[src/rtl/addsub_pipe_pkg.sv]
// Shared types and helpers for the add/sub pipeline: opcodes, stage record, saturation limits.
package addsub_pipe_pkg;

  typedef enum logic [1:0] {
    OP_ADD  = 2'd0,
    OP_SUB  = 2'd1,
    OP_ADDS = 2'd2,
    OP_SUBS = 2'd3
  } op_e;

  localparam int DEF_W = 12;
  localparam int MAX_W = 64;

  // Stage record at the default width; the top declares the same layout at its own W.
  typedef struct packed {
    logic             v;
    logic [DEF_W-1:0] y;
    logic             carry;
    logic             ovf;
  } stage_t;

  function automatic logic [MAX_W-1:0] sat_max(input int w);
    return (MAX_W'(1) << (w - 1)) - MAX_W'(1);
  endfunction

  function automatic logic [MAX_W-1:0] sat_min(input int w);
    return MAX_W'(1) << (w - 1);
  endfunction

endpackage

[src/rtl/addsub_pipe_if.sv]
// Operand/result handshake bundle for addsub_pipe.
interface addsub_pipe_if #(parameter int W = 12);
  logic         in_valid;
  logic         in_ready;
  logic [1:0]   in_op;
  logic [W-1:0] in_a;
  logic [W-1:0] in_b;
  logic         out_valid;
  logic         out_ready;
  logic [W-1:0] out_y;
  logic         out_carry;
  logic         out_ovf;
  logic         busy;

  modport master (
    output in_valid, in_op, in_a, in_b, out_ready,
    input  in_ready, out_valid, out_y, out_carry, out_ovf, busy
  );

  modport slave (
    input  in_valid, in_op, in_a, in_b, out_ready,
    output in_ready, out_valid, out_y, out_carry, out_ovf, busy
  );
endinterface

[src/rtl/addsub_core.sv]
// Combinational add/sub with carry/borrow, signed-overflow flag and optional signed saturation.
module addsub_core
  import addsub_pipe_pkg::*;
#(
  parameter int W = 12
) (
  input  op_e          op,
  input  logic [W-1:0] a,
  input  logic [W-1:0] b,
  output logic [W-1:0] y,
  output logic         carry,
  output logic         ovf
);

  logic         sub, sat;
  logic [W:0]   s;
  logic [W-1:0] b_eff, y_wrap, smax, smin;

  assign sub    = op inside {OP_SUB, OP_SUBS};
  assign sat    = op inside {OP_ADDS, OP_SUBS};
  assign s      = sub ? ({1'b0, a} - {1'b0, b}) : ({1'b0, a} + {1'b0, b});
  assign y_wrap = s[W-1:0];
  assign b_eff  = sub ? (~b + 1'b1) : b;
  assign ovf    = (a[W-1] == b_eff[W-1]) && (y_wrap[W-1] != a[W-1]);
  assign smax   = W'(sat_max(W));
  assign smin   = W'(sat_min(W));

  // s[W] is carry-out for add and borrow (a < b) for sub.
  always_comb begin
    y     = y_wrap;
    carry = s[W];
    if (sat) begin
      carry = 1'b0;
      if (ovf) y = a[W-1] ? smin : smax;
    end
  end

endmodule

[src/rtl/addsub_pipe.sv]
// Handshaked add/sub pipeline of STAGES registers with bubble-collapsing backpressure.
// Optional sticky overflow flag: define ADDSUB_PIPE_OVF_STICKY_EN.
module addsub_pipe
  import addsub_pipe_pkg::*;
#(
  parameter int W      = 12,
  parameter int STAGES = 2
) (
  input logic          clk,
  input logic          rst,
  addsub_pipe_if.slave bus
`ifdef ADDSUB_PIPE_OVF_STICKY_EN
  ,
  input  logic         ovf_clr,
  output logic         ovf_sticky
`endif
);

  typedef struct packed {
    logic         v;
    logic [W-1:0] y;
    logic         carry;
    logic         ovf;
  } stage_w_t;

  logic [W-1:0]      core_y;
  logic              core_carry, core_ovf;
  stage_w_t          cap;
  logic [STAGES-1:0] vld, adv;

  addsub_core #(.W(W)) u_core (
    .op    (op_e'(bus.in_op)),
    .a     (bus.in_a),
    .b     (bus.in_b),
    .y     (core_y),
    .carry (core_carry),
    .ovf   (core_ovf)
  );

  assign cap = '{v: bus.in_valid, y: core_y, carry: core_carry, ovf: core_ovf};

  // A stage may load whenever it is empty or its contents move on downstream.
  always_comb begin
    adv = '0;
    adv[STAGES-1] = !vld[STAGES-1] || bus.out_ready;
    for (int k = STAGES - 2; k >= 0; k--) adv[k] = !vld[k] || adv[k+1];
  end

  for (genvar k = 0; k < STAGES; k++) begin : g_stage
    stage_w_t r, d;
    if (k == 0) begin : g_in
      assign d = cap;
    end else begin : g_mv
      assign d = g_stage[k-1].r;
    end
    always_ff @(posedge clk or posedge rst)
      if (rst)         r <= '0;
      else if (adv[k]) r <= d;
    assign vld[k] = r.v;
  end

  assign bus.in_ready  = adv[0];
  assign bus.out_valid = g_stage[STAGES-1].r.v;
  assign bus.out_y     = g_stage[STAGES-1].r.y;
  assign bus.out_carry = g_stage[STAGES-1].r.carry;
  assign bus.out_ovf   = g_stage[STAGES-1].r.ovf;
  assign bus.busy      = |vld;

`ifdef ADDSUB_PIPE_OVF_STICKY_EN
  always_ff @(posedge clk or posedge rst)
    if (rst)                                               ovf_sticky <= 1'b0;
    else if (bus.out_valid && bus.out_ready && bus.out_ovf) ovf_sticky <= 1'b1;
    else if (ovf_clr)                                      ovf_sticky <= 1'b0;
`endif

endmodule

[src/flat_wrapper.sv]
// flat-port wrapper written by rule: the top's interface ports become plain ports
module addsub_pipe_flat import addsub_pipe_pkg::*;
#(
  parameter int W      = 12,
  parameter int STAGES = 2
)
  (clk, rst, bus_in_valid, bus_in_op, bus_in_a, bus_in_b, bus_out_ready, bus_in_ready, bus_out_valid, bus_out_y, bus_out_carry, bus_out_ovf, bus_busy);
  addsub_pipe_if #(.W(W)) bus_i ();
  input logic clk;
  input logic rst;
  input wire logic [$bits(bus_i.in_valid)-1:0] bus_in_valid;
  input wire logic [$bits(bus_i.in_op)-1:0] bus_in_op;
  input wire logic [$bits(bus_i.in_a)-1:0] bus_in_a;
  input wire logic [$bits(bus_i.in_b)-1:0] bus_in_b;
  input wire logic [$bits(bus_i.out_ready)-1:0] bus_out_ready;
  output wire logic [$bits(bus_i.in_ready)-1:0] bus_in_ready;
  output wire logic [$bits(bus_i.out_valid)-1:0] bus_out_valid;
  output wire logic [$bits(bus_i.out_y)-1:0] bus_out_y;
  output wire logic [$bits(bus_i.out_carry)-1:0] bus_out_carry;
  output wire logic [$bits(bus_i.out_ovf)-1:0] bus_out_ovf;
  output wire logic [$bits(bus_i.busy)-1:0] bus_busy;
  assign bus_i.in_valid = bus_in_valid;
  assign bus_i.in_op = bus_in_op;
  assign bus_i.in_a = bus_in_a;
  assign bus_i.in_b = bus_in_b;
  assign bus_i.out_ready = bus_out_ready;
  assign bus_in_ready = bus_i.in_ready;
  assign bus_out_valid = bus_i.out_valid;
  assign bus_out_y = bus_i.out_y;
  assign bus_out_carry = bus_i.out_carry;
  assign bus_out_ovf = bus_i.out_ovf;
  assign bus_busy = bus_i.busy;
  addsub_pipe #(.W(W), .STAGES(STAGES)) u_core (.clk(clk), .rst(rst), .bus(bus_i));
endmodule
[config.mk]
export PLATFORM = ihp-sg13g2
export DESIGN_NAME = addsub_pipe_flat
export DESIGN_NICKNAME = d
export VERILOG_FILES = /design/src/rtl/addsub_pipe_pkg.sv /design/src/rtl/addsub_pipe_if.sv /design/src/rtl/addsub_core.sv /design/src/rtl/addsub_pipe.sv /design/src/flat_wrapper.sv
export SDC_FILE = /design/constraint.sdc
export NUM_CORES = 1
export LEC_CHECK = 0
export BUFFER_PORTS_ARGS = -buffer_cell sg13g2_buf_2
export CORE_ASPECT_RATIO = 0.75
export CORE_MARGIN = 22
export CORE_UTILIZATION = 58
export DETAILED_ROUTE_END_ITERATION = 16
export PLACE_DENSITY_LB_ADDON = 0.15
export SLEW_MARGIN = 20
export SYNTH_ARGS = -nofsm -noshare
export SYNTH_HDL_FRONTEND = slang
export SYNTH_SLANG_ARGS = --single-unit
[constraint.sdc]
create_clock -name clk -period 3.1 [get_ports clk]
set_input_delay 0.62 -clock clk [delete_from_list [all_inputs] [get_ports clk]]
set_output_delay 0.62 -clock clk [all_outputs]
set_load 0.05 [all_outputs]
==> results of run 1 <==
state kept, by name (all words and copies together) (netlist names):
register,count
u_core.bus.out_valid,1
u_core.bus.out_y,12
u_core.bus.out_ovf,1
u_core.g_stage.r,15
u_core.bus.out_carry,1
Yosys cell counts, drive strengths merged:
| cell type | n |
|---|---|
| a22oi | 7 |
| inv | 22 |
| and2 | 7 |
| mux2 | 11 |
| and3 | 5 |
| nand2b | 6 |
| or3 | 1 |
| nand2 | 31 |
| a221oi | 14 |
| nor2b | 11 |
| or4 | 2 |
| xor2 | 9 |
| dfrbpq | 30 |
| and4 | 1 |
| or2 | 8 |
| nand3 | 17 |
| nand4 | 7 |
| nor3 | 7 |
| buf | 20 |
| nor4 | 3 |
| a21o | 5 |
| xnor2 | 26 |
| a21oi | 17 |
| nand3b | 5 |
| nor2 | 17 |
| o21ai | 34 |
area by class of cell:
type	count	area [um2]	area share, %
multi-input combinational	251	2730	54.0
sequential	30	1470	29.1
timing repair buffer	70	591	11.7
clock buffer	9	131	2.59
inverter	22	120	2.37
clock inverter	2	10.9	0.216
power by group:
part	switching, W	internal [W]
combinational	0.000243	0.000149
sequential	0.0000282	0.000658
clock	0.0000783	0.000108
total	0.000350	0.000915
final timing paths:
| path | end | depth (start not counted) | start | slack (ns) |
|---|---|---|---|---|
| min | u_core.bus.out_y[10] | 2 | u_core.bus.out_y[10] | 0.28 |
| min reg2reg | u_core.bus.out_y[10] | 2 | u_core.bus.out_y[10] | 0.28 |
| max reg2reg | u_core.bus.out_y[3] | 6 | u_core.bus.out_valid | 1.96 |
| max | u_core.g_stage[0].r[12] | 14 | bus_in_b[2] | 0.31 |
| max in group asynchronous | u_core.g_stage[0].r[3] | 4 | rst | 1.93 |
| min in group asynchronous | u_core.bus.out_y[11] | 2 | rst | 0.69 |
worst max-delay path: cells and delay by family:
| kind | cells | cell delay [ns] |
|---|---|---|
| xor+xnor | 1 | 0.23 |
| mux | 1 | 0.19 |
| compound gates | 6 | 0.89 |
| buf+inv | 1 | 0.08 |
| simple gates | 5 | 0.84 |
cell families (layout without fill, tap and decap cells):
family	after synthesis	after routing	synth area share (%)
AOI/OAI and AO/OA	77	77	18.4
and+or+nand+nor	128	128	26.4
muxes	11	11	4.48
DFF	30	30	32.7
xor gates and xnor gates	35	35	11.3
buffers and inverters	42	103	6.70
stage by stage:
stage	total power (W)	utilization, %	hold WS [ns]
after floorplan	0.000980	-	0.262
after global placement	0.00108	67.4	0.274
after detailed placement	0.00109	67.4	0.278
after CTS	0.00128	69.4	0.288
after global routing	0.00133	69.4	0.299
final	0.00126	69.4	0.283
metal layers:
layer,up-vias,routed length [um],part of all wire (%),global-route usage (%)
Metal1,1267,-,-,-
Metal2,985,3960,51,14.5
Metal3,23,3690,48,10.5
Metal4,0,91,1.2,0
Metal5,-,0,0,0
==> impl_metrics.ini, run 1 <==
[outcome]
status = completed

[sta]
grt_setup_unrepaired = no
setup_slack_ns = 0.310
tightestPinTransition_ns = 0.414
clock_skew_ns = 0.00242
setup_tns_ns = 0
hold_viol_final = 0
setup_viol = 0
drv_slew = 0
max-slew-margin-rel_pct = 83.5
max_freq_mhz = 358
drv_fanout = 0
period_share_pct = 90.0
min_period_ns = 2.79

[placed_design]
dp_cells = 373
place_area_mm2 = 0.00491
gp_congestion = 0.498
hpwl_um = 6580
io_buffers = 46
preCtsSetupSlack_ns = 0.104

[synthesis]
synthTopCellsByArea = dfrbpq_1 (33%), xnor2_1 (8.4%), o21ai_1 (6.9%)
postSynthAreaPerCell_um2 = 13.9
synth_nets = 353
synth.ff_latch_count = 30
synth_top_area_cell = dfrbpq_1
ys_types = 32
synth_area_mm2 = 0.00450
ys_seq_area_share_pct = 32.7
synth_warnings = 1
syn_inst = 323
synth_top_area_share_pct = 32.7

[floorplan]
dieHeight_um = 120
rows = 19
io_pins = 47
core-area_mm2 = 0.00727
die_area_mm2 = 0.0175
die_w_um = 146
nWellTaps = 0
start_util_pct = 61.8

[clocking]
clock-sinks = 30
clock_latency_ns = 0.20
cts-resized-gates = 0
cts_tree = built
post-cts-setup-buffers = 0
numCtsBuffers = 9
cts_buffer_depth = 2
cts_hold_buffers = 0
root_buffer = buf_4
htreeDepth = 3
clkTransAtPathRegs_ns = 0.03

[grt]
antenna_found_initial = 0
grt_pass1_vias = 2368
grt_first_pass_wirelength_um = 12700
overflow = 0
grtUsageTotal_pct = 6.11
grt_max_degree = 9

[critical_path]
cp_data_required_time_ns = 3.17
cpPeakStageDelay_ns = 0.25
critPathSlowestCell = a221oi_1
endpoint_kind = flip-flop
worst-setup-path-type = primary input to flip-flop
crit_arrival_ns = 2.86
crit_top_cell = a221oi_1
path_cells = buf_2 > nor4_2 > a21oi_2 > xnor2_1 > nand2_1 > a221oi_1 > nor4_2 > a21oi_2 > a221oi_1 > nand3_1 > a21o_1 > mux2_1 > and3_1 > a221oi_1
critPathLaunchType = primary input
path_max_fanout = 8

[routing]
wl_per_cell_um = 20.2
drt_iter0_markers = 93
dr.pass1.iters = 4
via_per_inst = 5.92
vias = 2275
wl_um = 7740
drt.antenna.violating_nets = 0
route.detailed.drc = 0

[power_and_ir_drop]
power.density_mw_per_mm2 = 251
p_leak_nw = 165
ir_drop_uv = 5480

[cells_and_area]
areaGrowthSynthToFinish_pct = 12.3
drive_gt1_share_pct = 16.7
nNetsFinal = 414
postLayoutCellArea_mm2 = 0.00505
fillers = 374
diodes = 0
final_cell_mix = buf_2 (46), o21ai_1 (34), nand2_1 (31)
final_common_cell = buf_2
layoutNonFillerInstCount = 384

[job]
max_cap_violations = 0

[worst_hold_path]
min_path_type = flip-flop to flip-flop
Power figures use the tool's default switching activity.
==> run 2: changes to the inputs <==
--- a/config.mk
+++ b/config.mk
@@ -8,10 +8,11 @@
 export BUFFER_PORTS_ARGS = -buffer_cell sg13g2_buf_2
 export CORE_ASPECT_RATIO = 0.75
 export CORE_MARGIN = 22
-export CORE_UTILIZATION = 58
+export CORE_UTILIZATION = 59
 export DETAILED_ROUTE_END_ITERATION = 16
 export PLACE_DENSITY_LB_ADDON = 0.15
 export SLEW_MARGIN = 20
 export SYNTH_ARGS = -nofsm -noshare
 export SYNTH_HDL_FRONTEND = slang
+export SYNTH_HIERARCHICAL = 1
 export SYNTH_SLANG_ARGS = --single-unit
==> constraint.sdc (replaced) <==
create_clock -name clk -period 2.9 [get_ports clk]
set_input_delay 0.58 -clock clk [delete_from_list [all_inputs] [get_ports clk]]
set_output_delay 0.58 -clock clk [all_outputs]
set_load 0.05 [all_outputs]
==> run 2 against run 1 <==
Compared with the run above: power increased by 16%; flip-flop and latch count unchanged; sequential share of layout area decreased by 2.1 points; cell area increased by 7.9%; via count increased by 17%; non-clock buffer count increased by 8; count of clock-buffer cells in the layout unchanged; largest power group unchanged; highest routed layer unchanged.
==> impl_metrics.ini, run 2 <==
[power_and_ir_drop]
power.density_mw_per_mm2 = 269
p_leak_nw = 212
sw_frac_of_total_pct = 29.1
internal_power_w = 0.00104
pwr-share-seq_pct = 52.5
power_switching_w = 0.000425
p_comb_share_pct = 33.4
ir_drop_uv = 2980
clock_power_share_pct = 14.1

[critical_path]
endpoint_kind = flip-flop
r2r_setup_slack_ns = 1.72
timing.rr.end = u_core/bus.out_y[5]
worst-setup-path-type = primary input to flip-flop
reg2reg_from = u_core/bus.out_valid
critPathLaunchType = primary input
reg2reg_depth = 3
cp_data_required_time_ns = 3.00
crit_arrival_ns = 2.65
path_max_fanout = 8

[clocking]
clock_latency_ns = 0.21
htreeDepth = 3
cts_buffer_depth = 2
root_buffer = buf_4
cts_hold_buffers = 0
cts_tree = built
clkTransAtPathRegs_ns = 0.04
numCtsBuffers = 9
cts-resized-gates = 0
clock-sinks = 30
post-cts-setup-buffers = 0

[grt]
grt_first_pass_wirelength_um = 15900
grt_max_degree = 9
overflow = 0
grtUsageTotal_pct = 7.05
antenna_found_initial = 0
grt_pass1_vias = 2692

[cells_and_area]
regArea_mm2 = 0.00147
fillers = 485
final_common_cell = buf_2
diodes = 0
largest_register_ffs = 15
areaGrowthSynthToFinish_pct = 6.61
final_cell_mix = buf_2 (47), a21oi_1 (32), buf_1 (31)
drive_gt1_share_pct = 15.1
largest-register = u_core/g_stage.r
nNetsFinal = 441
multi_input_area_mm2 = 0.00310
layoutNonFillerInstCount = 411

[sta]
setup_viol = 0
hold_slack_ns = 0.316
setup_tns_ns = 0
hold_viol_final = 0
max_freq_mhz = 391
period_share_pct = 88.2
min_period_ns = 2.56
grt_setup_unrepaired = no
max-slew-margin-rel_pct = 85.2
clock_skew_ns = 0.00311
tightestPinTransition_ns = 0.372
drv_slew = 0
drv_fanout = 0

[routing]
wl_per_cell_um = 23.3
route.detailed.drc = 0
vias = 2661
wl_um = 9580
via_per_inst = 6.47
dr.pass1.iters = 4
metal3_length_um = 4470
wl_metal2_um = 4900
routed.top_layer = Metal4
wl_metal4_um = 213
drt_iter0_markers = 168
drt.antenna.violating_nets = 0

[floorplan]
start_util_pct = 60.1
die_w_um = 151
io_pins = 47
rows = 21
nWellTaps = 0
die_area_mm2 = 0.0189
core-area_mm2 = 0.00850
dieHeight_um = 125

[synthesis]
synth_area_mm2 = 0.00511
synth_most_common_cell = a21oi_1
synth.ff_latch_count = 30
syn_inst = 351
synthTopCellsByArea = dfrbpq_1 (29%), mux2_1 (9.9%), xnor2_1 (7.1%)
synth_top_area_cell = dfrbpq_1
synth_top_area_share_pct = 28.8
ys_seq_area_share_pct = 28.8
synth_ff_type = dfrbpq_1
synth_nets = 381
synth_common_cells = a21oi_1 (32), dfrbpq_1 (30), mux2_1 (28), xnor2_1 (25), o21ai_1 (24)
synth_warnings = 5
postSynthAreaPerCell_um2 = 14.6
ys_types = 33

[worst_hold_path]
min_path_type = flip-flop to flip-flop
hold-path-endpoint = u_core/bus.out_y[10]
holdPathStages = 1
hold_start = u_core/bus.out_y[10]

[outcome]
status = completed

[placed_design]
hpwl_um = 7830
gp_congestion = 0.523
dp_cells = 400
io_buffers = 46

[job]
max_cap_violations = 0
[run 2: final cells by class]
cell class / instances / share of cell area, %
inverters: 15 / 1.50
flip-flops and latches: 30 / 27.0
multi-input cells: 277 / 56.9
repair buffers: 78 / 12.0
clock inverters: 2 / 0.200
clock buffers: 9 / 2.40
[run 2: power groups by stage]
stage	clock network [W]	registers, W	logic (W)
2_1_floorplan	0	0.000875	0.000270
3_3_place_gp	0	0.000772	0.000484
3_5_place_dp	0	0.000775	0.000490
4_1_cts	0.000209	0.000770	0.000492
5_1_grt	0.000225	0.000777	0.000526
6_report	0.000206	0.000767	0.000489
[run 2: kinds of logic after synthesis]
family | Yosys count | synth area share [%]
buffers and inverters | 44 | 10.5
XOR/XNOR | 32 | 9.09
multiplexers | 28 | 9.95
flip-flops | 30 | 28.8
AO/OA/AOI/OAI | 82 | 16.7
AND/OR/NAND/NOR | 135 | 25.0
[run 2: critical path, cell delays in order]
cell,delay [ns]
buf_2,0.10
nor4_2,0.31
buf_1,0.21
a21oi_1,0.10
nor4_1,0.19
a21o_1,0.12
and4_2,0.19
nand3_1,0.13
a21oi_2,0.14
nor2_1,0.10
nand3_1,0.08
buf_1,0.18
a21oi_1,0.10
mux2_1,0.13
[run 2: through the flow]
stage                     power, W  area (um2)  util, %  setup slack [ns]
after floorplan            0.00115        5110        -             0.632
after global placement     0.00126        5300     62.4             0.190
after detailed placement   0.00126        5300     62.4             0.140
after CTS                  0.00147        5450     64.1             0.372
after global routing       0.00153        5450     64.1             0.145
final                      0.00146        5450     64.1             0.341
[run 2: worst max path at each step]
| stage | startpoint | end | cells after the start |
|---|---|---|---|
| 2_1_floorplan | bus_in_b[0] | u_core/g_stage[0].r[11] | 13 |
| 3_3_place_gp | bus_in_b[0] | u_core/g_stage[0].r[11] | 13 |
| 3_5_place_dp | bus_in_b[0] | u_core/g_stage[0].r[5] | 14 |
| 4_1_cts | bus_in_b[0] | u_core/g_stage[0].r[5] | 14 |
| 5_1_grt | bus_in_b[1] | u_core/g_stage[0].r[3] | 14 |
| 6_report | bus_in_b[1] | u_core/g_stage[0].r[5] | 14 |
[run 2: per-layer routing]
layer,up-vias,track usage (%)
Metal1,1391,-
Metal3,65,11.8
Metal4,0,0
Metal2,1205,17.1
Metal5,-,0
==> run 3: changes to the inputs <==
--- a/config.mk
+++ b/config.mk
@@ -8,7 +8,7 @@
 export BUFFER_PORTS_ARGS = -buffer_cell sg13g2_buf_2
 export CORE_ASPECT_RATIO = 0.75
 export CORE_MARGIN = 22
-export CORE_UTILIZATION = 59
+export CORE_UTILIZATION = 60
 export DETAILED_ROUTE_END_ITERATION = 16
 export PLACE_DENSITY_LB_ADDON = 0.15
 export SLEW_MARGIN = 20
==> constraint.sdc (replaced) <==
create_clock -name clk -period 3.2 [get_ports clk]
set_input_delay 0.64 -clock clk [delete_from_list [all_inputs] [get_ports clk]]
set_output_delay 0.64 -clock clk [all_outputs]
set_load 0.05 [all_outputs]
==> run 3 against run 2 <==
Compared with the run above: highest routed layer unchanged; clock skew up 0.00073 ns; first-iteration DRC count is 32% lower; sequential share of layout area barely moved; count of clock-buffer cells in the layout unchanged; largest power group unchanged; die area shrank 1.1%.
==> impl_metrics.ini, run 3 (synthesis gave the netlist of run 2 again) <==
[outcome]
status = completed

[clocking]
root_buffer = buf_4
clock_latency_ns = 0.21
cts-resized-gates = 0
clock-sinks = 30
htreeDepth = 3
numCtsBuffers = 9
cts_tree = built
cts_hold_buffers = 0
clkTransAtPathRegs_ns = 0.03
post-cts-setup-buffers = 0
cts_buffer_depth = 2

[sta]
hold_slack_ns = 0.316
period_share_pct = 85.7
max-slew-margin-rel_pct = 82.3
min_period_ns = 2.74
drv_slew = 0
setup_tns_ns = 0
clock_skew_ns = 0.00384
grt_setup_unrepaired = no
drv_fanout = 0
tightestPinTransition_ns = 0.445
setup_viol = 0
hold_viol_final = 0
max_freq_mhz = 365

[cells_and_area]
areaGrowthSynthToFinish_pct = 6.71
nNetsFinal = 442
drive_gt1_share_pct = 14.8
final_common_cell = buf_2
final_cell_mix = buf_2 (46), buf_1 (33), a21oi_1 (32)
layoutNonFillerInstCount = 412
diodes = 0
largest-register = u_core/g_stage.r
largest_register_ffs = 15
final_util_pct = 68.0

[power_and_ir_drop]
power.density_mw_per_mm2 = 243
p_leak_nw = 189
ir_drop_uv = 2450
p_total_w = 0.00133

[grt]
grt_pass1_vias = 2776
grtUsageTotal_pct = 7.41
antenna_found_initial = 0
overflow = 0
grt_first_pass_wirelength_um = 16300
grt_max_degree = 9

[critical_path]
crit_arrival_ns = 2.84
worst-setup-path-type = primary input to flip-flop
r2r_setup_slack_ns = 2.02
cp_data_required_time_ns = 3.29
reg2reg_from = u_core/bus.out_valid
path_max_fanout = 8
timing.rr.end = u_core/bus.out_y[4]
reg2reg_depth = 3
endpoint_kind = flip-flop
critPathLaunchType = primary input

[routing]
wl_um = 9700
drt_iter0_markers = 115
route.detailed.drc = 0
vias = 2680
wl_per_cell_um = 23.5
drt.antenna.violating_nets = 0
dr.pass1.iters = 4
via_per_inst = 6.50

[floorplan]
die_area_mm2 = 0.0187
die_w_um = 151
start_util_pct = 63.7
core-area_mm2 = 0.00802
dieHeight_um = 124
nWellTaps = 0
io_pins = 47
rows = 20

[placed_design]
dp_cells = 401
io_buffers = 46
hpwl_um = 7840
gp_congestion = 0.532

[worst_hold_path]
holdPathStages = 1
min_path_type = flip-flop to flip-flop
hold_start = u_core/bus.out_ovf
hold-path-endpoint = u_core/bus.out_ovf

[job]
max_cap_violations = 0
==> run 3: stage by stage <==
step / instance area (um2) / worst slack, ns
2_1_floorplan: 5110 / 0.872
3_3_place_gp: 5310 / 0.335
3_5_place_dp: 5310 / 0.239
4_1_cts: 5450 / 0.468
5_1_grt: 5450 / 0.251
6_report: 5450 / 0.459
==> run 3: worst max-delay path by stage <==
stage / slack (ns) / from / end / cells after the start
3_5_place_dp: 0.24 / bus_in_op[0] / u_core/g_stage[0].r[4] / 14
5_1_grt: 0.25 / bus_in_op[0] / u_core/g_stage[0].r[3] / 14
3_3_place_gp: 0.34 / bus_in_op[0] / u_core/g_stage[0].r[10] / 14
4_1_cts: 0.47 / bus_in_op[0] / u_core/g_stage[0].r[3] / 14
6_report: 0.46 / bus_in_op[0] / u_core/g_stage[0].r[3] / 14
2_1_floorplan: 0.87 / bus_in_b[0] / u_core/g_stage[0].r[11] / 13
==> run 3: cell type report <==
class | instances | area, um2
Clock buffer | 9 | 131
Clock inverter | 2 | 10.9
Fill cell | 416 | 2570
Inverter | 15 | 81.6
Multi-Input combinational cell | 277 | 3100
Sequential cell | 30 | 1470
Timing Repair Buffer | 79 | 657
==> run 3: worst max-delay path, cell delays in order <==
cell and delay (ns):
buf_2 0.05, buf_1 0.16, inv_1 0.15, nand2_1 0.06
a221oi_1 0.14, a221oi_1 0.27, or3_1 0.15, nand4_1 0.39
a21oi_2 0.20, o21ai_1 0.13, a21oi_2 0.11, buf_1 0.18
a21oi_1 0.07, mux2_1 0.13
==> run 3: per-layer routing <==
layer   wire (um)  GRT usage, %  vias to the layer above
Metal1          -             -                     1394
Metal2       4550          16.9                     1191
Metal5          0             0                        -
Metal3       4760          13.1                       95
Metal4        387        0.0244                        0
==> run 3: where the power goes <==
part	switching [W]	total, W	internal [W]
Clock	0.0000850	0.000189	0.000104
Combinational	0.000263	0.000442	0.000178
Sequential	0.0000385	0.000695	0.000657
